[src/rtl/vga_timing_pkg.sv]
// rtl/vga_timing_pkg.sv - 640x480@60 VGA timing constants, decode record and window helper
package vga_timing_pkg;

    localparam int H_ACTIVE = 640;
    localparam int H_FP     = 16;
    localparam int H_SYNC   = 96;
    localparam int H_BP     = 48;
    localparam int V_ACTIVE = 480;
    localparam int V_FP     = 10;
    localparam int V_SYNC   = 2;
    localparam int V_BP     = 33;
    localparam int COLOR_W  = 10;
    localparam int CNT_W    = 10;

    localparam int H_TOTAL      = H_ACTIVE + H_FP + H_SYNC + H_BP;
    localparam int V_TOTAL      = V_ACTIVE + V_FP + V_SYNC + V_BP;
    localparam int H_SYNC_START = H_ACTIVE + H_FP;
    localparam int H_SYNC_END   = H_SYNC_START + H_SYNC - 1;
    localparam int V_SYNC_START = V_ACTIVE + V_FP;
    localparam int V_SYNC_END   = V_SYNC_START + V_SYNC - 1;

    typedef struct packed {
        logic hs_n;
        logic vs_n;
        logic active;
    } timing_t;

    // Inclusive window test shared by the horizontal and vertical sync decode.
    function automatic logic in_window(input logic [CNT_W-1:0] x,
                                       input logic [CNT_W-1:0] lo,
                                       input logic [CNT_W-1:0] hi);
        return (x >= lo) && (x <= hi);
    endfunction

endpackage

[src/rtl/vga_timing_counter.sv]
// rtl/vga_timing_counter.sv - free-running h/v raster counters with sync/active decode
module vga_timing_counter
    import vga_timing_pkg::*;
#(
    parameter int H_ACT = H_ACTIVE,
    parameter int H_F   = H_FP,
    parameter int H_S   = H_SYNC,
    parameter int H_B   = H_BP,
    parameter int V_ACT = V_ACTIVE,
    parameter int V_F   = V_FP,
    parameter int V_S   = V_SYNC,
    parameter int V_B   = V_BP
) (
    input  logic             clk_i,
    input  logic             rst_ni,
    output logic [CNT_W-1:0] h_cnt_o,
    output logic [CNT_W-1:0] v_cnt_o,
    output timing_t          timing_o
);

    localparam logic [CNT_W-1:0] H_LAST   = CNT_W'(H_ACT + H_F + H_S + H_B - 1);
    localparam logic [CNT_W-1:0] V_LAST   = CNT_W'(V_ACT + V_F + V_S + V_B - 1);
    localparam logic [CNT_W-1:0] H_ACT_W  = CNT_W'(H_ACT);
    localparam logic [CNT_W-1:0] V_ACT_W  = CNT_W'(V_ACT);
    localparam logic [CNT_W-1:0] HS_START = CNT_W'(H_ACT + H_F);
    localparam logic [CNT_W-1:0] HS_END   = CNT_W'(H_ACT + H_F + H_S - 1);
    localparam logic [CNT_W-1:0] VS_START = CNT_W'(V_ACT + V_F);
    localparam logic [CNT_W-1:0] VS_END   = CNT_W'(V_ACT + V_F + V_S - 1);

    logic [CNT_W-1:0] h_cnt_q, h_cnt_d;
    logic [CNT_W-1:0] v_cnt_q, v_cnt_d;
    logic             h_wrap;

    assign h_wrap = (h_cnt_q == H_LAST);

    // The line counter only moves on the pixel-counter wrap, and wraps on that same edge.
    always_comb begin
        h_cnt_d = h_wrap ? '0 : h_cnt_q + 1'b1;
        v_cnt_d = v_cnt_q;
        if (h_wrap) begin
            v_cnt_d = (v_cnt_q == V_LAST) ? '0 : v_cnt_q + 1'b1;
        end
    end

    always_ff @(posedge clk_i or negedge rst_ni) begin
        if (!rst_ni) begin
            h_cnt_q <= '0;
            v_cnt_q <= '0;
        end else begin
            h_cnt_q <= h_cnt_d;
            v_cnt_q <= v_cnt_d;
        end
    end

    always_comb begin
        timing_o.hs_n   = !in_window(h_cnt_q, HS_START, HS_END);
        timing_o.vs_n   = !in_window(v_cnt_q, VS_START, VS_END);
        timing_o.active = (h_cnt_q < H_ACT_W) && (v_cnt_q < V_ACT_W);
    end

    assign h_cnt_o = h_cnt_q;
    assign v_cnt_o = v_cnt_q;

endmodule

[src/rtl/vga_sync.sv]
// rtl/vga_sync.sv - VGA timing generator with pixel coordinate export and registered DAC outputs
module vga_sync
    import vga_timing_pkg::*;
#(
    parameter int H_ACT = H_ACTIVE,
    parameter int H_F   = H_FP,
    parameter int H_S   = H_SYNC,
    parameter int H_B   = H_BP,
    parameter int V_ACT = V_ACTIVE,
    parameter int V_F   = V_FP,
    parameter int V_S   = V_SYNC,
    parameter int V_B   = V_BP,
    parameter int CW    = COLOR_W
) (
    input  logic             iCLK,
    input  logic             iRST_N,
    input  logic [CW-1:0]    iRed,
    input  logic [CW-1:0]    iGreen,
    input  logic [CW-1:0]    iBlue,
    output logic [CNT_W-1:0] px,
    output logic [CNT_W-1:0] py,
    output logic [CW-1:0]    VGA_R,
    output logic [CW-1:0]    VGA_G,
    output logic [CW-1:0]    VGA_B,
    output logic             VGA_H_SYNC,
    output logic             VGA_V_SYNC,
    output logic             VGA_SYNC,
    output logic             VGA_BLANK
);

    logic [CNT_W-1:0] h_cnt, v_cnt;
    timing_t          timing;

    logic [CW-1:0] r_q, r_d, g_q, g_d, b_q, b_d;
    logic          hs_q, vs_q, blank_q;

    vga_timing_counter #(
        .H_ACT (H_ACT), .H_F (H_F), .H_S (H_S), .H_B (H_B),
        .V_ACT (V_ACT), .V_F (V_F), .V_S (V_S), .V_B (V_B)
    ) u_timing (
        .clk_i    (iCLK),
        .rst_ni   (iRST_N),
        .h_cnt_o  (h_cnt),
        .v_cnt_o  (v_cnt),
        .timing_o (timing)
    );

    assign px = timing.active ? h_cnt : '0;
    assign py = timing.active ? v_cnt : '0;

    always_comb begin
        r_d = timing.active ? iRed   : '0;
        g_d = timing.active ? iGreen : '0;
        b_d = timing.active ? iBlue  : '0;
    end

    // Colour, sync and blank all pass through this one stage so the DAC pins stay aligned.
    always_ff @(posedge iCLK or negedge iRST_N) begin
        if (!iRST_N) begin
            r_q     <= '0;
            g_q     <= '0;
            b_q     <= '0;
            hs_q    <= 1'b1;
            vs_q    <= 1'b1;
            blank_q <= 1'b0;
        end else begin
            r_q     <= r_d;
            g_q     <= g_d;
            b_q     <= b_d;
            hs_q    <= timing.hs_n;
            vs_q    <= timing.vs_n;
            blank_q <= timing.active;
        end
    end

    assign VGA_R      = r_q;
    assign VGA_G      = g_q;
    assign VGA_B      = b_q;
    assign VGA_H_SYNC = hs_q;
    assign VGA_V_SYNC = vs_q;
    assign VGA_BLANK  = blank_q;
    assign VGA_SYNC   = 1'b1;

endmodule

[config.mk]
export PLATFORM = ihp-sg13g2
export DESIGN_NAME = vga_sync
export DESIGN_NICKNAME = d
export VERILOG_FILES = /design/src/rtl/vga_timing_pkg.sv /design/src/rtl/vga_timing_counter.sv /design/src/rtl/vga_sync.sv
export SDC_FILE = /design/constraint.sdc
export NUM_CORES = 1
export LEC_CHECK = 0
export BUFFER_PORTS_ARGS = -buffer_cell sg13g2_buf_2
export CAP_MARGIN = 20
export CELL_PAD_IN_SITES_DETAIL_PLACEMENT = 0
export CELL_PAD_IN_SITES_GLOBAL_PLACEMENT = 1
export CORE_MARGIN = 22
export CORE_UTILIZATION = 43
export CTS_CLUSTER_SIZE = 7
export DETAILED_ROUTE_END_ITERATION = 8
export GPL_TIMING_DRIVEN = 0
export PLACE_DENSITY = 0.95
export SYNTH_ARGS = -nofsm -noshare
export SYNTH_HDL_FRONTEND = slang
export SYNTH_SLANG_ARGS = --single-unit
[constraint.sdc]
create_clock -name iCLK -period 3.27 [get_ports iCLK]
set_input_delay 0.327 -clock iCLK [delete_from_list [all_inputs] [get_ports iCLK]]
set_output_delay 0.327 -clock iCLK [all_outputs]
set_load 0.01 [all_outputs]
==> results.md, run 1 <==
- NetSw: 0.157 mW
- Max Freq: 0.490 GHz
- Setup TNS: 0 ns
- Iter 0 DRT Violations: 68
- H-tree lvl count: 3
- Max-fanout violation count: 0
- Die area: 19800 µm²
- Cell accounting for the most synthesized area: dfrbpq_1
- TritonCTS Buffers: 9
- Clock skew: 0.0108 ns
- Fin nets: 341
- Crit path capture type: output pin
- Dpl cells: 298
- Largest net degree at the start of global routing: 9
- Crit path max-delay family: buffers and inverters
- Dominant synthesized flop cell: dfrbpq_1
- Antenna cells: 0
- Hold Path Class: in2reg
- Worst stage delay on the critical path: 0.21 ns
- Post-synth top area share: 0.644
- Synthesized flop and latch total: 53
- CTS tree: built
- Origin of the critical flop-to-flop path: u_timing.h_cnt_o[8]
- Sinks on Clock Net: 53
- Netlist Area Pre-Place: 4030 µm²
- Slew @ Worst Pin: 0.350 ns
- Pre-antenna DRT Iters: 4
- WL per Instance: 26.9 µm
- R2R cell count: 8
- Clock share of power: 0.203
- Post-synthesis cell count: 200
- Pwr/cell area: 230 nW/µm²
- I/O pin count: 86
- Fill cell count: 505
- Post-route ant nets: 0
- Pins Over Slew Limit: 0
- Most used cell along the critical path: buf_1
- Worst hold start: iRed[8]
- Post-CTS Setup Inserts: 0
- Final WL: 8.33 mm
- Multi-input logic area: 1260 µm²
- Req. time, crit path: 2.94 ns
- Gpl congestion: 0.520
- Hold WS: 0.230 ns
- Commonest cells in the netlist: dfrbpq_1 (53), and2_1 (43), nor3_1 (11)
- Sw Ratio: 0.135
- Design Area, Final: 5040 µm²
- VDD IR-drop max: 2.14 mV
- Initial Util: 0.442
- Post-synthesis sequential area ratio: 0.644
- Share of cells above drive strength 1: 0.323
- WP data arrival: 1.72 ns
- Number of max-cap violations: 0
- Outcome: finished, final reports clean
- Largest cells by area after synthesis: dfrbpq_1 (64%), and2_1 (9.7%), xnor2_1 (3.2%)
- Synth Area per Inst: 20.2 µm²
- Critical path origin: u_timing.h_cnt_o[8]
- Register share of total power: 0.755
- Initial antenna violation count: 0
- Non-filler cells, final: 310
- Count leader, synth: dfrbpq_1
- First-pass GRT wire length: 12.1 mm
- Critical path startpoint category: flop
- Setup CP Type: reg2out
- Dpl hpwl: 6.78 mm
- Core ar.: 9120 µm²
- Internal: 1.00 mW
- Max clock buf depth: 2
- Later-pin clock latency in the skew report: 0.24 ns
- DRC Markers: 0
- Synthesized net count: 232
- Tap Cells: 0
- Vias in the first global route: 1760
- Post-CTS Hold Fix Bufs: 0
- Avg Vias per Cell: 5.50
- PostCTS Resize Cnt: 0
- Die H: 141 µm
- Static leakage: 283 nW
- Worst Hold Depth: 2
- Register area: 2600 µm²
- CTS root buf: buf_4
- Area Overhead vs Synth: 25.0%
- DP Area: 4900 µm²
- Worst Path Buf+Inv: 5
- Slowest CP cell: buf_1
- CP Cell Sequence: buf_8 -> buf_1 -> o21ai_1 -> nand2_2 -> nor2_2 -> buf_1 -> buf_1 -> and2_1 -> buf_2
- RSZ-0062 raised after global routing: false
- Row Count: 25
- Critical path depth: 9
- Vias: 1706
- Synth warn: 1
- Total gr overflow: 0
- Port Buffers: 83
- Clock period minus worst slack: 2.04 ns
- Logic pwr share: 0.042
- Fin. Hold Viols: 0
- Final number of setup-violating endpoints: 0
- Total GRT Usage: 0.0568
- Worst-path clk slew: 0.05 ns
- Worst-path fanout max: 8
- Worst slew margin: 0.861
- Synth cell types: 30
- Die W: 141 µm
- Final Cycle Share: 0.624
[state kept, by name (all words and copies together) (netlist names)]
name and count:
VGA_G 10, u_timing.h_cnt_o 10, VGA_BLANK 1, VGA_H_SYNC 1
u_timing.v_cnt_o 10, VGA_R 10, VGA_B 10, VGA_V_SYNC 1
[placed cells by master, fill, tap and decap left out, types with 2 or more instances in the layout]
| cell | instances |
|---|---|
| nor4_1 | 6 |
| a21oi_1 | 3 |
| buf_4 | 12 |
| nand4_1 | 5 |
| xnor2_1 | 9 |
| or2_1 | 2 |
| nor4_2 | 2 |
| xor2_1 | 4 |
| nand3_1 | 6 |
| dfrbpq_1 | 53 |
| buf_1 | 22 |
| buf_2 | 83 |
| nand3b_1 | 2 |
| nand2b_1 | 2 |
| o21ai_1 | 6 |
| nor3_1 | 11 |
| and2_1 | 43 |
| inv_1 | 12 |
| nand2_1 | 9 |
| nor2_1 | 7 |
[final cells by class]
type | instances | area share
flip-flops and latches | 53 | 0.515
multi-input cells | 125 | 0.249
repair buffers | 98 | 0.171
clock buffers | 9 | 0.0259
plain buffers | 11 | 0.0234
inverters | 9 | 0.00972
clock inverters | 3 | 0.00324
tie cells | 2 | 0.00288
[per-stage QoR]
step | utilization | power (mW) | setup slack, ns
5_1_grt | 0.553 | 1.19 | 1.09
2_1_floorplan | - | 0.898 | 2.09
3_5_place_dp | 0.537 | 0.935 | 1.48
4_1_cts | 0.553 | 1.17 | 1.21
6_report | 0.553 | 1.16 | 1.23
3_3_place_gp | 0.525 | 0.932 | 1.77
[cells by family after synthesis]
family                 count (synthesis)  synth area share
other                                  2           0.00360
AND/OR/NAND/NOR                      101             0.238
AO/OA/AOI/OAI                         11            0.0270
flip-flops                            53             0.644
buffers and inverters                 20            0.0414
XOR/XNOR                              13            0.0468
[routing by layer]
layer / vias up / wire [µm] / track usage
Metal4: 0 / 34 / 0
Metal2: 771 / 5000 / 0.154
Metal5: - / 0 / 0
Metal3: 14 / 3290 / 0.0828
Metal1: 921 / - / -
[worst reg2reg max path, stage by stage, from the launching register on]
cell and delay [ns]:
dfrbpq_1 0.19, buf_8 0.08, buf_1 0.13, o21ai_1 0.15, nand2_2 0.17, nor2_2 0.16, buf_1 0.13, buf_1 0.16
and2_1 0.12
[power by group through the flow]
stage               clock network, mW  logic (mW)  registers, mW
finish                          0.235      0.0491          0.875
global route                    0.263      0.0533          0.874
CTS                             0.242      0.0502          0.874
detailed placement                  0      0.0500          0.885
global placement                    0      0.0463          0.885
floorplan                           0     0.00752          0.890
[final timing paths]
path | end | slack, ns
setup / recovery | px[8] | 1.23
hold / removal | VGA_R[8] | 0.23
setup reg to reg | VGA_R[6] | 1.86
hold reg to reg | u_timing.v_cnt_o[8] | 0.31
max in group asynchronous | u_timing.h_cnt_o[3] | 2.29
min in group asynchronous | u_timing.v_cnt_o[6] | 0.42
Note: power is estimated with default switching activity, not from simulation.
==> run 2, diff against run 1 <==
--- a/config.mk
+++ b/config.mk
@@ -10,11 +10,11 @@
 export CELL_PAD_IN_SITES_DETAIL_PLACEMENT = 0
 export CELL_PAD_IN_SITES_GLOBAL_PLACEMENT = 1
 export CORE_MARGIN = 22
-export CORE_UTILIZATION = 43
+export CORE_UTILIZATION = 36
 export CTS_CLUSTER_SIZE = 7
 export DETAILED_ROUTE_END_ITERATION = 8
 export GPL_TIMING_DRIVEN = 0
-export PLACE_DENSITY = 0.95
+export PLACE_DENSITY = 0.85
 export SYNTH_ARGS = -nofsm -noshare
 export SYNTH_HDL_FRONTEND = slang
 export SYNTH_SLANG_ARGS = --single-unit
==> constraint.sdc (replaced) <==
create_clock -name iCLK -period 1.7 [get_ports iCLK]
set_input_delay 0.17 -clock iCLK [delete_from_list [all_inputs] [get_ports iCLK]]
set_output_delay 0.17 -clock iCLK [all_outputs]
set_load 0.01 [all_outputs]
==> run 2 against run 1 <==
Effect of this change:
- hold slack worse by 0.14 ns
- sequential power grew 92%
- non-clock buffer count increased by 3
- core utilization shrank 8.2 points
- sequential cell count did not move
- clock power rose by 93%
- die area is 13% higher
- largest power group unchanged
==> results.md, run 2 (synthesis gave the netlist of run 1 again) <==
- Final number of setup-violating endpoints: 0
- Fin nets: 344
- Crit path capture type: output pin
- Static leakage: 380 nW
- Vias in the first global route: 1782
- Total gr overflow: 0
- Critical path startpoint category: flop
- Non-filler cells, final: 313
- Outcome: finished, final reports clean
- Pre-antenna DRT Iters: 4
- VDD IR-drop max: 5.08 mV
- Share of cells above drive strength 1: 0.329
- Clock skew: 0.00805 ns
- Worst-path clk slew: 0.05 ns
- WL per Instance: 27.2 µm
- Commonest cells after routing, fill and taps aside: buf_2 (85), dfrbpq_1 (53), and2_1 (43)
- Fin. Hold Viols: 0
- Final WL: 8.51 mm
- Dpl cells: 299
- Clock period minus worst slack: 1.57 ns
- Req. time, crit path: 1.53 ns
- Max clock buf depth: 2
- I/O pin count: 86
- Largest net degree at the start of global routing: 9
- Design Area, Final: 5070 µm²
- Row Count: 27
- TritonCTS Buffers: 9
- DRC Markers: 0
- Tap Cells: 0
- Reg-to-reg slack, setup: 0.31 ns
- RSZ-0062 raised after global routing: false
- Area Overhead vs Synth: 25.8%
- Vias: 1678
- Post-CTS Hold Fix Bufs: 0
- Max-fanout violation count: 0
- CTS root buf: buf_4
- Total GRT Usage: 0.0517
- Die W: 150 µm
- WP data arrival: 1.40 ns
- Number of max-cap violations: 0
- Core ar.: 10800 µm²
- Antenna cells: 0
- First-pass GRT wire length: 12.4 mm
- Hold Path Class: in2reg
- Slew @ Worst Pin: 0.361 ns
- Max Freq: 0.637 GHz
- Gpl congestion: 0.555
- Port Buffers: 83
- Final Cycle Share: 0.924
- CTS tree: built
- Initial antenna violation count: 0
- Later-pin clock latency in the skew report: 0.23 ns
- Setup CP Type: reg2out
- Iter 0 DRT Violations: 79
- Pwr/cell area: 439 nW/µm²
- Die area: 22500 µm²
- Die H: 150 µm
- Worst-path fanout max: 8
- Most common cell after layout, fill and taps aside: buf_2
- Avg Vias per Cell: 5.36
- H-tree lvl count: 3
- Worst slew margin: 0.856
- Setup TNS: 0 ns
- Fin util: 0.471
- Initial Util: 0.374
- Post-route ant nets: 0
- Sinks on Clock Net: 53
- Pins Over Slew Limit: 0
- DP Area: 4900 µm²
- Dpl hpwl: 6.88 mm
==> run 2: cell count changes in the layout (fill, tap and decap cells not counted) <==
cell / delta
buf_2: +2
buf_4: +1
==> run 2: where the power goes <==
part           total (mW)  switching, mW  internal [mW]
combinational      0.0942         0.0446         0.0496
sequential           1.68        0.00476           1.68
clock               0.453          0.252          0.201
total                2.23          0.302           1.93
==> run 2: what timing repair did <==
item | in CTS | in global routing
setup buffers | 2 | 0
gates resized for setup | 1 | 3
endpoints found under the setup margin | 10 | 10
pin swaps | 2 | 1
==> run 2: critical path: stages, from the launching register on <==
cell	delay (ns)
dfrbpq_1	0.19
buf_8	0.07
buf_1	0.14
o21ai_1	0.15
nand2_2	0.09
nor2_2	0.10
buf_1	0.12
buf_2	0.12
and2_1	0.10
buf_2	0.09
==> run 2: metrics by stage <==
stage / setup WS, ns / hold WS, ns / power [mW]
CTS: 0.0773 / 0.0737 / 2.25
finish: 0.129 / 0.0866 / 2.23
global placement: 0.324 / 0.294 / 1.79
floorplan: 0.615 / 0.257 / 1.73
global route: 0.0146 / 0.0527 / 2.30
detailed placement: 0.0671 / 0.307 / 1.80
==> run 2: path summary, 6_finish.rpt <==
check                               startpoint  cells past startpoint                   to
hold reg to reg            u_timing.v_cnt_o[8]                      1  u_timing.v_cnt_o[8]
hold / removal                       iGreen[8]                      2             VGA_G[8]
setup / recovery           u_timing.h_cnt_o[8]                      9                py[8]
max in group asynchronous               iRST_N                      4             VGA_B[1]
min in group asynchronous               iRST_N                      2  u_timing.v_cnt_o[6]
setup reg to reg           u_timing.h_cnt_o[8]                      6  u_timing.v_cnt_o[6]
==> run 2: area by class of cell <==
cell class,count,area (µm²)
clock inverter,3,16.3
tie,2,14.5
multi-input combinational,125,1260
clock buffer,9,131
inverter,9,49.0
buffer,11,120
fill,663,5700
sequential,53,2600
timing repair buffer,101,893
==> run 2: per-layer routing <==
layer / global-route usage / up-vias / wire length, µm
Metal1: - / 919 / -
Metal5: 0 / - / 0
Metal4: 0 / 0 / 78
Metal3: 0.0845 / 18 / 4000
Metal2: 0.127 / 741 / 4430
